### src/rtl/noc_local_injector_pkg.sv
// Shared constants and FSM encoding for the local-port packet injector.
// The SRC state exists only when NOC_INJ_SRC_TAG_EN is defined.
package noc_local_injector_pkg;

    localparam int INJ_TAM_FLIT   = 16;
    localparam int INJ_METADEFLIT = 4;
    localparam int NROT           = 16;
    localparam int NPORT          = 5;

    typedef enum logic [2:0] {
        S_IDLE    = 3'd0,
        S_HEADER  = 3'd1,
        S_SIZE    = 3'd2,
`ifdef NOC_INJ_SRC_TAG_EN
        S_SRC     = 3'd3,
`endif
        S_PAYLOAD = 3'd4
    } inj_state_e;

endpackage

### src/rtl/noc_inj_fifo.sv
// Synchronous payload FIFO for the injector; head is the word at the read pointer.
// Flush clears occupancy synchronously; memory contents are left as they are.
module noc_inj_fifo #(
    parameter int WIDTH = 16,
    parameter int DEPTH = 16
) (
    input  logic             clock,
    input  logic             flush,
    input  logic             push,
    input  logic             pop,
    input  logic [WIDTH-1:0] din,
    output logic             full,
    output logic             empty,
    output logic [WIDTH-1:0] head
);

    localparam int AW = $clog2(DEPTH);

    logic [WIDTH-1:0] mem_r [DEPTH];
    logic [AW:0]      wr_ptr_r;
    logic [AW:0]      rd_ptr_r;
    logic             do_push_s;
    logic             do_pop_s;

    // Extra pointer bit distinguishes full from empty when the indices match.
    assign empty     = (wr_ptr_r == rd_ptr_r);
    assign full      = (wr_ptr_r[AW] != rd_ptr_r[AW]) && (wr_ptr_r[AW-1:0] == rd_ptr_r[AW-1:0]);
    assign head      = mem_r[rd_ptr_r[AW-1:0]];
    assign do_push_s = push && !full;
    assign do_pop_s  = pop && !empty;

    // Pointer update with synchronous flush.
    always_ff @(posedge clock) begin
        if (flush) begin
            wr_ptr_r <= '0;
            rd_ptr_r <= '0;
        end else begin
            if (do_push_s) begin
                wr_ptr_r <= wr_ptr_r + (AW+1)'(1);
            end
            if (do_pop_s) begin
                rd_ptr_r <= rd_ptr_r + (AW+1)'(1);
            end
        end
    end

    // Storage write.
    always_ff @(posedge clock) begin
        if (do_push_s) begin
            mem_r[wr_ptr_r[AW-1:0]] <= din;
        end
    end

endmodule

### src/rtl/noc_local_injector.sv
// Local-port packet injector: header, size and buffered payload flits toward one router.
// Optional NOC_INJ_SRC_TAG_EN adds a SRC flit (SRC_ADDR) ahead of the payload.
module noc_local_injector
    import noc_local_injector_pkg::*;
#(
    parameter int TAM_FLIT   = INJ_TAM_FLIT,
    parameter int METADEFLIT = INJ_METADEFLIT,
    parameter int FIFO_DEPTH = 16,
    parameter int MAX_SIZE   = 255
`ifdef NOC_INJ_SRC_TAG_EN
    ,
    parameter int SRC_ADDR   = 0
`endif
) (
    input  logic                    clock,
    input  logic                    reset,
    input  logic                    cmd_valid,
    output logic                    cmd_ready,
    input  logic [2*METADEFLIT-1:0] cmd_target,
    input  logic [TAM_FLIT-1:0]     cmd_size,
    input  logic                    pl_valid,
    output logic                    pl_ready,
    input  logic [TAM_FLIT-1:0]     pl_data,
    output logic                    rx_o,
    output logic [TAM_FLIT-1:0]     data_o,
    input  logic                    credit_i,
    output logic                    busy,
    output logic                    pkt_done
);

    localparam logic [TAM_FLIT-1:0] CNT_ZERO = {TAM_FLIT{1'b0}};
    localparam logic [TAM_FLIT-1:0] CNT_ONE  = TAM_FLIT'(1);
    localparam logic [TAM_FLIT-1:0] SIZE_MAX = TAM_FLIT'(MAX_SIZE);

    inj_state_e                state_r;
    inj_state_e                state_s;
    logic [2*METADEFLIT-1:0]   target_r;
    logic [TAM_FLIT-1:0]       remain_r;
    logic [TAM_FLIT-1:0]       size_clip_s;
    logic                      accept_s;
    logic                      xfer_s;
    logic                      fifo_push_s;
    logic                      fifo_pop_s;
    logic                      fifo_full_s;
    logic                      fifo_empty_s;
    logic [TAM_FLIT-1:0]       fifo_head_s;

    assign accept_s    = cmd_valid && cmd_ready;
    assign xfer_s      = rx_o && credit_i;
    assign size_clip_s = (cmd_size > SIZE_MAX) ? SIZE_MAX : cmd_size;
    assign fifo_push_s = pl_valid && pl_ready;

    noc_inj_fifo #(
        .WIDTH (TAM_FLIT),
        .DEPTH (FIFO_DEPTH)
    ) u_fifo (
        .clock (clock),
        .flush (reset),
        .push  (fifo_push_s),
        .pop   (fifo_pop_s),
        .din   (pl_data),
        .full  (fifo_full_s),
        .empty (fifo_empty_s),
        .head  (fifo_head_s)
    );

    // FSM state register.
    always_ff @(posedge clock) begin
        if (reset) begin
            state_r <= S_IDLE;
        end else begin
            state_r <= state_s;
        end
    end

    // FSM next-state logic.
    always_comb begin
        state_s = state_r;
        case (state_r)
            S_IDLE: begin
                if (accept_s) state_s = S_HEADER;
                else          state_s = S_IDLE;
            end
            S_HEADER: begin
                if (xfer_s) state_s = S_SIZE;
                else        state_s = S_HEADER;
            end
            S_SIZE: begin
`ifdef NOC_INJ_SRC_TAG_EN
                if (xfer_s) state_s = S_SRC;
                else        state_s = S_SIZE;
            end
            S_SRC: begin
`endif
                if (xfer_s) state_s = (remain_r != CNT_ZERO) ? S_PAYLOAD : S_IDLE;
                else        state_s = state_r;
            end
            S_PAYLOAD: begin
                if (xfer_s && (remain_r == CNT_ONE)) state_s = S_IDLE;
                else                                 state_s = S_PAYLOAD;
            end
            default: state_s = S_IDLE;
        endcase
    end

    // FSM outputs; pkt_done is qualified directly by credit_i to stay off rx_o.
    always_comb begin
        rx_o       = 1'b0;
        data_o     = CNT_ZERO;
        pkt_done   = 1'b0;
        fifo_pop_s = 1'b0;
        busy       = (state_r != S_IDLE);
        cmd_ready  = (state_r == S_IDLE) && !reset;
        pl_ready   = !fifo_full_s && !reset;
        case (state_r)
            S_IDLE: begin
                rx_o = 1'b0;
            end
            S_HEADER: begin
                rx_o   = 1'b1;
                data_o = TAM_FLIT'(target_r);
            end
            S_SIZE: begin
                rx_o = 1'b1;
`ifdef NOC_INJ_SRC_TAG_EN
                data_o = remain_r + CNT_ONE;
`else
                data_o   = remain_r;
                pkt_done = credit_i && (remain_r == CNT_ZERO);
`endif
            end
`ifdef NOC_INJ_SRC_TAG_EN
            S_SRC: begin
                rx_o     = 1'b1;
                data_o   = TAM_FLIT'(SRC_ADDR);
                pkt_done = credit_i && (remain_r == CNT_ZERO);
            end
`endif
            S_PAYLOAD: begin
                rx_o       = !fifo_empty_s;
                data_o     = fifo_head_s;
                fifo_pop_s = !fifo_empty_s && credit_i;
                pkt_done   = !fifo_empty_s && credit_i && (remain_r == CNT_ONE);
            end
            default: begin
                rx_o = 1'b0;
            end
        endcase
    end

    // Packet target and remaining payload count.
    always_ff @(posedge clock) begin
        if (reset) begin
            target_r <= '0;
            remain_r <= CNT_ZERO;
        end else if (accept_s) begin
            target_r <= cmd_target;
            remain_r <= size_clip_s;
        end else if (fifo_pop_s) begin
            remain_r <= remain_r - CNT_ONE;
        end else begin
            target_r <= target_r;
            remain_r <= remain_r;
        end
    end

endmodule

### config.mk
export PLATFORM = ihp-sg13g2
export DESIGN_NAME = noc_local_injector
export DESIGN_NICKNAME = d
export VERILOG_FILES = /design/src/rtl/noc_local_injector_pkg.sv /design/src/rtl/noc_inj_fifo.sv /design/src/rtl/noc_local_injector.sv
export SDC_FILE = /design/constraint.sdc
export NUM_CORES = 1
export LEC_CHECK = 0
export ABC_AREA = 1
export BUFFER_PORTS_ARGS = -buffer_cell sg13g2_buf_2
export CORE_UTILIZATION = 60
export DETAILED_ROUTE_END_ITERATION = 7
export HOLD_SLACK_MARGIN = 0.05
export PLACE_DENSITY = 0.9
export RECOVER_POWER = 25
export SYNTH_ARGS = -nofsm -noshare
export SYNTH_HDL_FRONTEND = slang
export SYNTH_SLANG_ARGS = --single-unit
export TNS_END_PERCENT = 20
### constraint.sdc
create_clock -name clock -period 3.1 [get_ports clock]
set_input_delay 0.31 -clock clock [delete_from_list [all_inputs] [get_ports clock]]
set_output_delay 0.31 -clock clock [all_outputs]
set_load 0.01 [all_outputs]
==> impl_results.md, run 1 <==
* FMAX at around 400 MHz
* WL Metal3 at around 25,000 µm
* Fin nets at around 2,500
* Syn Inst Count at between 1,500 and 2,000
* Ports at 66
* Filler cells at between 2,000 and 2,500
* Layout area overhead at 15.5%
* Cell variety after synth at 25
* Leading area contributor after synthesis: dfrbpq_1
* Layout Skew at roughly 12 ps
* DR pass1 iterations at 5
* Core area at ~0.047 mm²
* Syn Area/Cell at 14.6 µm²
* Antenna-violating nets left at 0
* DPL Wire Length at between 40,000 and 50,000 µm
* Routability Congestion at between 0.4 and 0.5
* Setup Viol. Count Final at 0
* CTS tree: built
* Seq/Total Area, Yosys at 50.4%
* Post-synth top area share at a little over 50%
* Worst Path Required at between 2000 and 3000 ps
* Yosys reg bits at roughly 300
* CTS Buffer Depth at 3
* Wire length on Metal2 at 30,700 µm
* Final core utilization at slightly above 70%
* Fin Hold WS at roughly 180 ps
* Die Area at ~0.065 mm²
* Max-fanout violation count at 0
* Initial Utilization at about 61%
* CTS Sinks at approximately 300
* Routed WL at slightly above 60,000 µm
* PwrDens at ~280 mW/mm²
* Post-CTS setup buffers at 0
* Crit-path max FO at 8
* CP max-delay cell: dfrbpq_1
* H-tree depth at 3
* Yosys warns at 1
* Worst slew margin at 77.2%
* Worst Setup Start Kind: register
* Final hold vios at 0
* PortBufs at 65
* Cell Rows at 57
* Worst path max stage delay at 240 ps
* Mapped Area at slightly below 0.03 mm²
* CTS clk-pin slew, worst paths at roughly 30 ps
* Antenna diode count at 0
* First-pass GRT wire length at between 90,000 and 100,000 µm
* Vias in the first global route at about 14,000
* Final slew viol count at 0
* Number of remaining DRC errors at 0
* Status: complete, no violations
* Slew @ Worst Pin at 572 ps
* Initial antenna violation count at 0
* Tmin final at 2510 ps
* Worst Path Arrival at 2200 ps
* Hold WC Path Type: primary input to register
* Top Metal Used: Metal5
* Most numerous cell on the critical path: buf_1
* Leakage at approximately 1100 nW
* Root buf cell: buf_8
* Largest net degree at the start of global routing at 9
* Setup Total Neg Slack at 0 ps
* VDD IR max at 6.37 mV
* Ranking of synthesized cells by area: dfrbpq_1 50%, nand2_1 13%, nand3_1 11%, o21ai_1 5.2%, nand2b_1 4.6%
* Die Wd at between 200 and 300 µm
* Final Cycle Share at ~80%
* Critical Path Sink Type: output port
* DIE HEIGHT at about 250 µm
* Total CTS buffers at 47
* Iteration-0 DRC Markers at ~1,100
* Tap cell instance count at 0
* Hold_buf cts at 0
* Grt ovf at 0
* WL/cell at approximately 25 µm
* GRT Util Overall at 12.2%
* Layout cell share with drive strength beyond 1 at under 10%
* Vias per std cell at approximately 6
* WS Path Type: register to output port
* Max Cap Viol at 0
* WL Metal4 at 4890 µm
* RSZ-0062 raised after global routing: false
* Worst skew pair latency at approximately 310 ps
* Post-CTS Resized at 0
* Vias at around 15,000
* Crit path cell chain: buf_1, buf_1, buf_1, buf_1, buf_1, nand2b_1, nand3_1, nand3_1, nand3_1, a21oi_1, nand2b_1, buf_2
## synthesized netlist by cell type, drive strengths merged
master and instances:
nand4 1, buf 168, xor2 4, nand2 533, nor2 47, nand2b 147
nand3 356, o21ai 164, inv 116, tiehi 1, a21oi 99, nand3b 2
nor2b 5, a22oi 11, dfrbpq 297, nor4 1, xnor2 10, nor3 19
## report_power, final
part           switching, W  internal (W)
Clock               0.00114       0.00213
Combinational      0.000295      0.000151
Sequential        0.0000653       0.00540
Total               0.00150       0.00768
## flip-flops by register name, indices dropped and copies added (netlist names), named ones only
register,count
u_fifo.rd_ptr_r,5
state_r,3
u_fifo.wr_ptr_r,5
target_r,8
remain_r,16
u_fifo.mem_r,256
## worst max-delay path, delay by kind of cell (launching register included)
kind	cells	cell delay, ps
buffers and inverters	6	1130
and+or+nand+nor	5	440
DFF	1	240
AOI/OAI and AO/OA	1	90
## worst paths after layout
check                                   startpoint                  to  cells after the start  slack (ps)
worst min-delay path                 cmd_target[3]         target_r[3]                      3         180
worst max-delay path                      register           data_o[3]                     12         590
worst max register to register  u_fifo.wr_ptr_r[0]  u_fifo.mem_r[5][3]                     12         830
worst min register to register  u_fifo.mem_r[4][8]  u_fifo.mem_r[4][8]                      2         290
## layout make-up
cell class | instances | area, µm² | area share [%]
tie cells | 297 | 2160 | 6.47
flip-flops and latches | 297 | 14500 | 43.6
multi-input cells | 1399 | 11800 | 35.4
clock buffers | 50 | 2070 | 6.22
inverters | 116 | 631 | 1.89
repair buffers | 275 | 2110 | 6.34
clock inverters | 1 | 5.44 | 0.0163
## per-layer routing
layer	track usage, %	vias to the layer above
Metal5	0	-
Metal4	0.910	13
Metal3	17.8	796
Metal2	31.6	6808
Metal1	-	7284
## through the flow
| step | instance area (µm²) | cells | worst slack (ps) | power (W) |
|---|---|---|---|---|
| finish | 33300 | 2435 | 592 | 0.00918 |
| global route | 33300 | 2435 | 438 | 0.00939 |
| CTS | 33400 | 2435 | 611 | 0.00916 |
| detailed placement | 31300 | 2384 | 934 | 0.00594 |
| global placement | 31300 | 2384 | 1010 | 0.00592 |
| floorplan | 31000 | 2277 | 1800 | 0.00580 |
## layout by cell type, fill, tap and decap left out, types with 4 or more instances in the layout
| cell type | synthesis | layout |
|---|---|---|
| nor3_1 | 18 | 19 |
| a22oi_1 | 11 | 11 |
| nand2_2 | 20 | 15 |
| nand2_1 | 513 | 518 |
| nand3_1 | 356 | 356 |
| nand2b_1 | 147 | 147 |
| nor2_1 | 41 | 45 |
| inv_1 | 116 | 117 |
| dfrbpq_1 | 297 | 297 |
| buf_1 | 87 | 211 |
| tiehi | 1 | 297 |
| o21ai_1 | 164 | 164 |
| buf_2 | 20 | 64 |
| buf_16 | 1 | 41 |
| nor2b_1 | 5 | 5 |
| xor2_1 | 4 | 4 |
| buf_8 | 11 | 9 |
| a21oi_1 | 99 | 99 |
| xnor2_1 | 10 | 10 |
## logic make-up after synthesis
kind of cell	Yosys count	share of synthesized area (%)
AND/OR/NAND/NOR	1111	31.7
flip-flops	297	50.4
buffers and inverters	284	8.52
AO/OA/AOI/OAI	274	8.68
XOR/XNOR	14	0.704
other	1	0.0251
Note: power is estimated with default switching activity, not from simulation.
==> inputs of run 2 (changes only) <==
==> constraint.sdc (replaced) <==
create_clock -name clock -period 2.5 [get_ports clock]
set_input_delay 0.25 -clock clock [delete_from_list [all_inputs] [get_ports clock]]
set_output_delay 0.25 -clock clock [all_outputs]
set_load 0.01 [all_outputs]
==> run 2 against run 1 <==
  * Non-clock buffer count grew 4
  * First-iteration DRC count up 8.5%
  * Global-route usage increased by 0.52 points
  * Total power up 24%
  * Combinational power grew 23%
  * Sequential share of layout area about the same
  * Setup slack worse by 390 ps
==> impl_results.md, run 2 (same netlist as run 1, synthesis figures left out) <==
* Status: complete, no violations
* FMAX at between 400 and 500 MHz
* Reg-to-reg slack, setup at 320 ps (-510 ps)
* Total CTS buffers at 47 (unchanged)
* Fin nets at 2,482 (+0.16%)
* Worst Hold Path Cells at 3 (unchanged)
* Max-fanout violation count at 0 (unchanged)
* Iteration-0 DRC Markers at 1,234 (+8.5%)
* Most common cell after layout, fill and taps aside: nand2_1
* Hold WC Path Type: primary input to register
* CTS Buffer Depth at 3 (unchanged)
* First-pass GRT wire length at 97,900 µm (+3.3%)
* RSZ-0062 raised after global routing: false
* VDD IR max at 12.3 mV (+94%)
* Crit-path max FO at 8 (unchanged)
* Tap cell instance count at 0 (unchanged)
* Vias in the first global route at 14,300 (+0.49%)
* Placed Cells at 2,388 (+0.17%)
* Worst Setup Start Kind: register
* Layout Skew at 6.18 ps (-6.23 ps)
* Grt ovf at 0 (unchanged)
* Reg2Reg Capture Point: u_fifo.mem_r[7][13]
* Critical Path Sink Type: output port
* Antenna-violating nets left at 0 (unchanged)
* DIE HEIGHT at 254 µm (unchanged)
* Final Non-Filler Cells at 2,439 (+0.16%)
* Initial Utilization at 61.2% (unchanged)
* Hold wc startpoint: cmd_target[1]
* Pre-CTS setup slack at 453 ps (-481 ps)
* DR pass1 iterations at 5 (unchanged)
* Setup Total Neg Slack at 0 ps (unchanged)
* Vias per std cell at 6.17 (+0.77%)
* Commonest cells after routing, fill and taps aside: 519 x nand2_1, 356 x nand3_1, 297 x dfrbpq_1, 297 x tiehi, 212 x buf_1
* Initial antenna violation count at 0 (unchanged)
* Core area at 0.0472 mm² (unchanged)
* PortBufs at 65 (unchanged)
* Final Cell Area at 0.0334 mm² (+0.11%)
* Worst Hold End: target_r[1]
* WS Path Type: register to output port
* Worst Reg-to-Reg Cells at 11 (-1)
* Worst skew pair latency at 310 ps (about the same)
* H-tree depth at 3 (unchanged)
* Tmin final at 2300 ps
* Crit Reg-Reg Startpoint: u_fifo.wr_ptr_r[0]
* PwrDens at 341 mW/mm² (+24%)
* DPL Wire Length at 47,800 µm (+3.9%)
* GRT Util Overall at 12.7% (+0.52 points)
* Routability Congestion at 0.498 (+2.8%)
* Routed WL at 63,300 µm (+4.5%)
* Ports at 66 (unchanged)
* Worst Path Arrival at 2050 ps (-150 ps)
* Worst Path Required at 2250 ps (-540 ps)
* Area of the multi-input gates at 0.0118 mm² (unchanged)
* Layout area overhead at 15.6%
* Hold_buf cts at 0 (unchanged)
* Largest net degree at the start of global routing at 9 (unchanged)
* Die Area at 0.0647 mm² (unchanged)
* Max Cap Viol at 0 (unchanged)
* Placed instance area at 0.0313 mm² (+0.11%)
* Number of remaining DRC errors at 0 (unchanged)
* Post-CTS setup buffers at 0 (unchanged)
* Die Wd at 254 µm (unchanged)
* Final core utilization at 70.8% (+0.077 points)
* CTS tree: built
* Cell Rows at 57 (unchanged)
* Layout cell share with drive strength beyond 1 at 5.49% (+0.11 points)
* Final Cycle Share at 91.8%
* Root buf cell: buf_8
* Slew @ Worst Pin at 402 ps (-170 ps)
* CTS Sinks at 297 (unchanged)
* Max reg flops at 256 (unchanged)
* Final hold vios at 0 (unchanged)
* Final worst setup slack at 204 ps (-388 ps)
* Setup Viol. Count Final at 0 (unchanged)
* Filler cells at 2,095 (-0.71%)
* FF/Latch Area at 0.0145 mm² (unchanged)
* Antenna diode count at 0 (unchanged)
* WL/cell at 25.9 µm (+4.3%)
* Leakage at 1070 nW (+0.43%)
* Worst slew margin at 84.0% (+6.8 points)
* CTS clk-pin slew, worst paths at 30 ps (about the same)
* Vias at 15,000 (+0.93%)
* Final slew viol count at 0 (unchanged)
==> run 2: area by class of cell <==
class / instances / area share, %
sequential: 297 / 43.6
tie: 297 / 6.46
timing repair buffer: 279 / 6.43
multi-input combinational: 1399 / 35.4
inverter: 116 / 1.90
clock inverter: 1 / 0.0163
clock buffer: 50 / 6.21
==> run 2: worst max path at each step <==
stage	startpoint	depth (start not counted)	end	slack (ps)
after global routing	register	11	data_o[0]	20
after floorplan	remain_r[0]	8	pkt_done	1260
after detailed placement	u_fifo.wr_ptr_r[0]	11	u_fifo.mem_r[4][4]	450
after CTS	register	10	data_o[0]	110
final	register	10	data_o[0]	200
after global placement	register	10	data_o[0]	540
==> run 2: timing repair <==
item	in CTS	in global routing
endpoints found under the setup margin	0	3
resized for setup	0	1
hold endpoints to repair	0	0
==> run 2: per-layer routing <==
layer | vias up | GRT usage [%] | wire length, µm
Metal5 | - | 0 | 119
Metal1 | 7295 | - | -
Metal2 | 6852 | 33.5 | 31600
Metal3 | 874 | 17.8 | 25500
Metal4 | 19 | 1.28 | 5970
==> run 2: through the flow <==
step	hold slack, ps	total power (W)
floorplan	262	0.00719
global placement	272	0.00733
detailed placement	277	0.00736
CTS	79.6	0.0114
global route	78.6	0.0116
finish	106	0.0114
==> run 2: worst max-delay path: stages (launching register included) <==
cell      delay (ps)
dfrbpq_1         290
inv_2            160
buf_2            170
buf_1            180
buf_1            240
nand3_1          150
nand3_1           70
nand3_1          110
a21oi_1          140
nand2b_1         110
buf_2             90
==> run 2: report_power, final <==
group,total [W],switching [W],internal (W)
Sequential,0.00679,0.0000846,0.00670
Combinational,0.000549,0.000361,0.000188
Clock,0.00404,0.00140,0.00264
==> inputs of run 3 (changes only) <==
--- a/config.mk
+++ b/config.mk
@@ -5,7 +5,6 @@
 export SDC_FILE = /design/constraint.sdc
 export NUM_CORES = 1
 export LEC_CHECK = 0
-export ABC_AREA = 1
 export BUFFER_PORTS_ARGS = -buffer_cell sg13g2_buf_2
 export CORE_UTILIZATION = 60
 export DETAILED_ROUTE_END_ITERATION = 7
==> run 3 against run 2 <==
  * Setup slack gained 81 ps
  * Total power is 1.9% higher
  * Largest cell class unchanged
  * First-iteration DRC count fell by 45%
  * Via count fell by 37%
  * Clock power about the same
  * Hold slack about the same
  * Non-clock buffer count decreased by 91
  * Critical path type is now register to register
  * Clock skew rose by 1.1 ps
  * Area after synthesis shrank 6.9%
==> impl_results.md, run 3 <==
* Crit path cell chain: xor2_1, nor4_1, and2_1, buf_1, nor3_1, buf_2, mux2_1
* Layout cell share with drive strength beyond 1 at 8.83% (+3.3 points)
* Sw Share at 15.7% (-0.53 points)
* Post-CTS setup buffers at 0 (unchanged)
* Ports at 66 (unchanged)
* Routability Congestion at 0.524 (+5.1%)
* Fin nets at 1,527 (-38%)
* WS Path Type: register to register
* Vias at 9,550 (-37%)
* Setup Viol. Count Final at 0 (unchanged)
* Final hold vios at 0 (unchanged)
* CTS Sinks at 297 (unchanged)
* Vias per std cell at 6.44 (+4.4%)
* Pint at 0.00977 W (+2.6%)
* Logic gate share of total power at 5.4% (+0.6 points)
* Worst Setup Start Kind: register
* Worst Reg-to-Reg Cells at 7 (-4)
* Core area at 0.0439 mm² (-6.9%)
* Cell Rows at 55 (-3.5%)
* VDD IR max at 16.9 mV (+37%)
* First-pass GRT wire length at 77,800 µm (-21%)
* Antenna diode count at 0 (unchanged)
* Syn Area/Cell at 25.2 µm² (+73%)
* Max reg flops at 256 (unchanged)
* PortBufs at 65 (unchanged)
* Grt ovf at 0 (unchanged)
* Vias in the first global route at 10,000 (-30%)
* Worst slew margin at 66.5% (-17 points)
* Sequential fraction of design power at 59.7% (about the same)
* Final slew viol count at 0 (unchanged)
* Worst Hold Path Cells at 3 (unchanged)
* Leakage at 1050 nW (-1.9%)
* Mapped Area at 0.0269 mm² (-6.9%)
* Final Non-Filler Cells at 1,484 (-39%)
* Final core utilization at 70.3% (-0.43 points)
* WP buf/inv at 2 (-3)
* Max-fanout violation count at 0 (unchanged)
* Commonest cells post-synth: 297 x dfrbpq_1, 295 x mux2_1, 64 x mux4_1, 60 x buf_1, 46 x nand2_1
* Die Area at 0.0608 mm² (-6.0%)
* Die Wd at 247 µm (-3.0%)
* Final Cycle Share at 88.6% (-3.2 points)
* Worst path max stage delay at 690 ps (+400 ps)
* Syn Inst Count at 1,066 (-46%)
* Placed instance area at 0.0289 mm² (-7.8%)
* CTS clk-pin slew, worst paths at 30 ps (about the same)
* Initial Utilization at 61.2% (about the same)
* DPL Wire Length at 36,700 µm (-23%)
* Placed Cells at 1,433 (-40%)
* Max Cap Viol at 0 (unchanged)
* Setup Total Neg Slack at 0 ps (unchanged)
* Yosys warns at 1 (unchanged)
* Worst Hold End: target_r[6]
* Reg2Reg Capture Point: u_fifo.mem_r[4][9]
* Reg-to-reg slack, setup at 290 ps (-30 ps)
* Worst skew pair latency at 310 ps (about the same)
* Clock power frac at 34.8% (-0.7 points)
* Post-CTS Resized at 0 (unchanged)
* CTS tree: built
* Layout area overhead at 15.0%
* PwrDens at 375 mW/mm² (+10%)
* Critical Path Sink Type: register
* Worst Path Arrival at 2400 ps (+350 ps)
* Largest net degree at the start of global routing at 9 (unchanged)
* Tmin final at 2210 ps (-81.1 ps)
* Commonest cells after routing, fill and taps aside: 297 x dfrbpq_1, 297 x tiehi, 295 x mux2_1, 116 x buf_1, 68 x buf_2
* Ranking of synthesized cells by area: dfrbpq_1 54%, mux2_1 20%, mux4_1 9.1%, buf_8 2.8%, buf_1 1.6%
* DR pass1 iterations at 4 (-1)
* FMAX at 452 MHz (+3.7%)
* Status: complete, no violations
* Antenna-violating nets left at 0 (unchanged)
* Tap cell instance count at 0 (unchanged)
* CP max-delay cell: nor3_1
* RSZ-0062 raised after global routing: false
* Crit-path max FO at 8 (unchanged)
* Iteration-0 DRC Markers at 681 (-45%)
* H-tree depth at 3 (unchanged)
* Leading area contributor after synthesis: dfrbpq_1
* Yosys reg bits at 297 (unchanged)
* GRT Util Overall at 11.1% (-1.6 points)
* Hold wc startpoint: cmd_target[6]
* WL/cell at 34.6 µm (+34%)
* Sw Pwr at 0.00182 W (-1.4%)
* Worst Path Required at 2680 ps (+430 ps)
* Root buf cell: buf_8
* Hold WC Path Type: primary input to register
* Post-synth top area share at 54.2% (+3.8 points)
* Hold_buf cts at 0 (unchanged)
* Number of remaining DRC errors at 0 (unchanged)
* CTS Buffer Depth at 3 (unchanged)
* Routed WL at 51,400 µm (-19%)
* Cell variety after synth at 36 (+44%)
* Most common cell in the synthesized netlist: dfrbpq_1
* Layout Skew at 7.33 ps (+1.15 ps)
* Initial antenna violation count at 0 (unchanged)
* Seq/Total Area, Yosys at 54.2% (+3.8 points)
* Total CTS buffers at 47 (unchanged)
* Final Cell Area at 0.0309 mm² (-7.5%)
* Main synth FF type: dfrbpq_1
* DIE HEIGHT at 247 µm (-3.0%)
* Slew @ Worst Pin at 839 ps (+437 ps)
* CP delay by family, top: simple AND/OR/NAND/NOR gates
* Crit Reg-Reg Startpoint: u_fifo.wr_ptr_r[0]
-- run 3: changes by cell type after synthesis, sizes merged, moves of 15 or more --
cell	previous run	this run
nand2	533	50
nand3	356	12
mux2	0	295
nand2b	147	5
o21ai	164	33
inv	116	10
a21oi	99	21
mux4	0	64
buf	168	117
a22oi	11	29
nor2	47	29
and2	0	15
-- run 3: power by group through the flow --
stage | registers [W] | logic (W) | clock network, W
after floorplan | 0.00691 | 0.000503 | 0
after global placement | 0.00696 | 0.000582 | 0
after detailed placement | 0.00697 | 0.000599 | 0
after CTS | 0.00692 | 0.000612 | 0.00404
after global routing | 0.00695 | 0.000682 | 0.00420
final | 0.00693 | 0.000629 | 0.00404
-- run 3: worst reg2reg max path, stage delays in order, from the launching register on --
cell and delay [ps]:
dfrbpq_1 250, xor2_1 140, nor4_1 90, and2_1 150
buf_1 180, nor3_1 690, buf_2 380, mux2_1 210
-- run 3: routing by layer --
metal | global-route usage, % | routed length, µm | vias up
Metal1 | - | - | 4722
Metal2 | 27.6 | 26600 | 4512
Metal3 | 17.4 | 22600 | 316
Metal4 | 0.515 | 2130 | 0
Metal5 | 0 | 0 | -
-- run 3: worst max path at each step --
stage | from | end | slack [ps] | depth (start not counted)
floorplan | register | data_o[14] | 1150 | 6
global placement | u_fifo.wr_ptr_r[0] | u_fifo.mem_r[0][11] | 570 | 7
detailed placement | reset | u_fifo.mem_r[13][12] | 530 | 6
CTS | register | data_o[0] | 250 | 6
global route | u_fifo.rd_ptr_r[2] | u_fifo.mem_r[4][9] | 140 | 7
finish | u_fifo.wr_ptr_r[0] | u_fifo.mem_r[4][9] | 290 | 7
-- run 3: kinds of logic (layout without fill, tap and decap cells) --
| family | Yosys count | after routing | synth area share (%) |
|---|---|---|---|
| multiplexers | 359 | 359 | 29.0 |
| flip-flops | 297 | 297 | 54.2 |
| other | 1 | 297 | 0.0270 |
| buffers and inverters | 127 | 249 | 6.39 |
| AND/OR/NAND/NOR | 179 | 179 | 6.33 |
| XOR/XNOR | 11 | 11 | 0.594 |
| AO/OA/AOI/OAI | 92 | 92 | 3.48 |
-- run 3: cell type report --
cell class,instances,area (µm²)
sequential,297,14500
fill,1723,13000
multi-input combinational,641,10500
tie,297,2160
clock buffer,50,2070
timing repair buffer,188,1530
inverter,10,54.4
clock inverter,1,5.44
-- run 3: stage by stage --
stage / power (W) / setup slack [ps] / hold WS [ps]
3_3_place_gp: 0.00754 / 567 / 286
5_1_grt: 0.0118 / 139 / 71.8
3_5_place_dp: 0.00757 / 527 / 285
6_report: 0.0116 / 285 / 106
4_1_cts: 0.0116 / 251 / 86.7
2_1_floorplan: 0.00742 / 1150 / 273
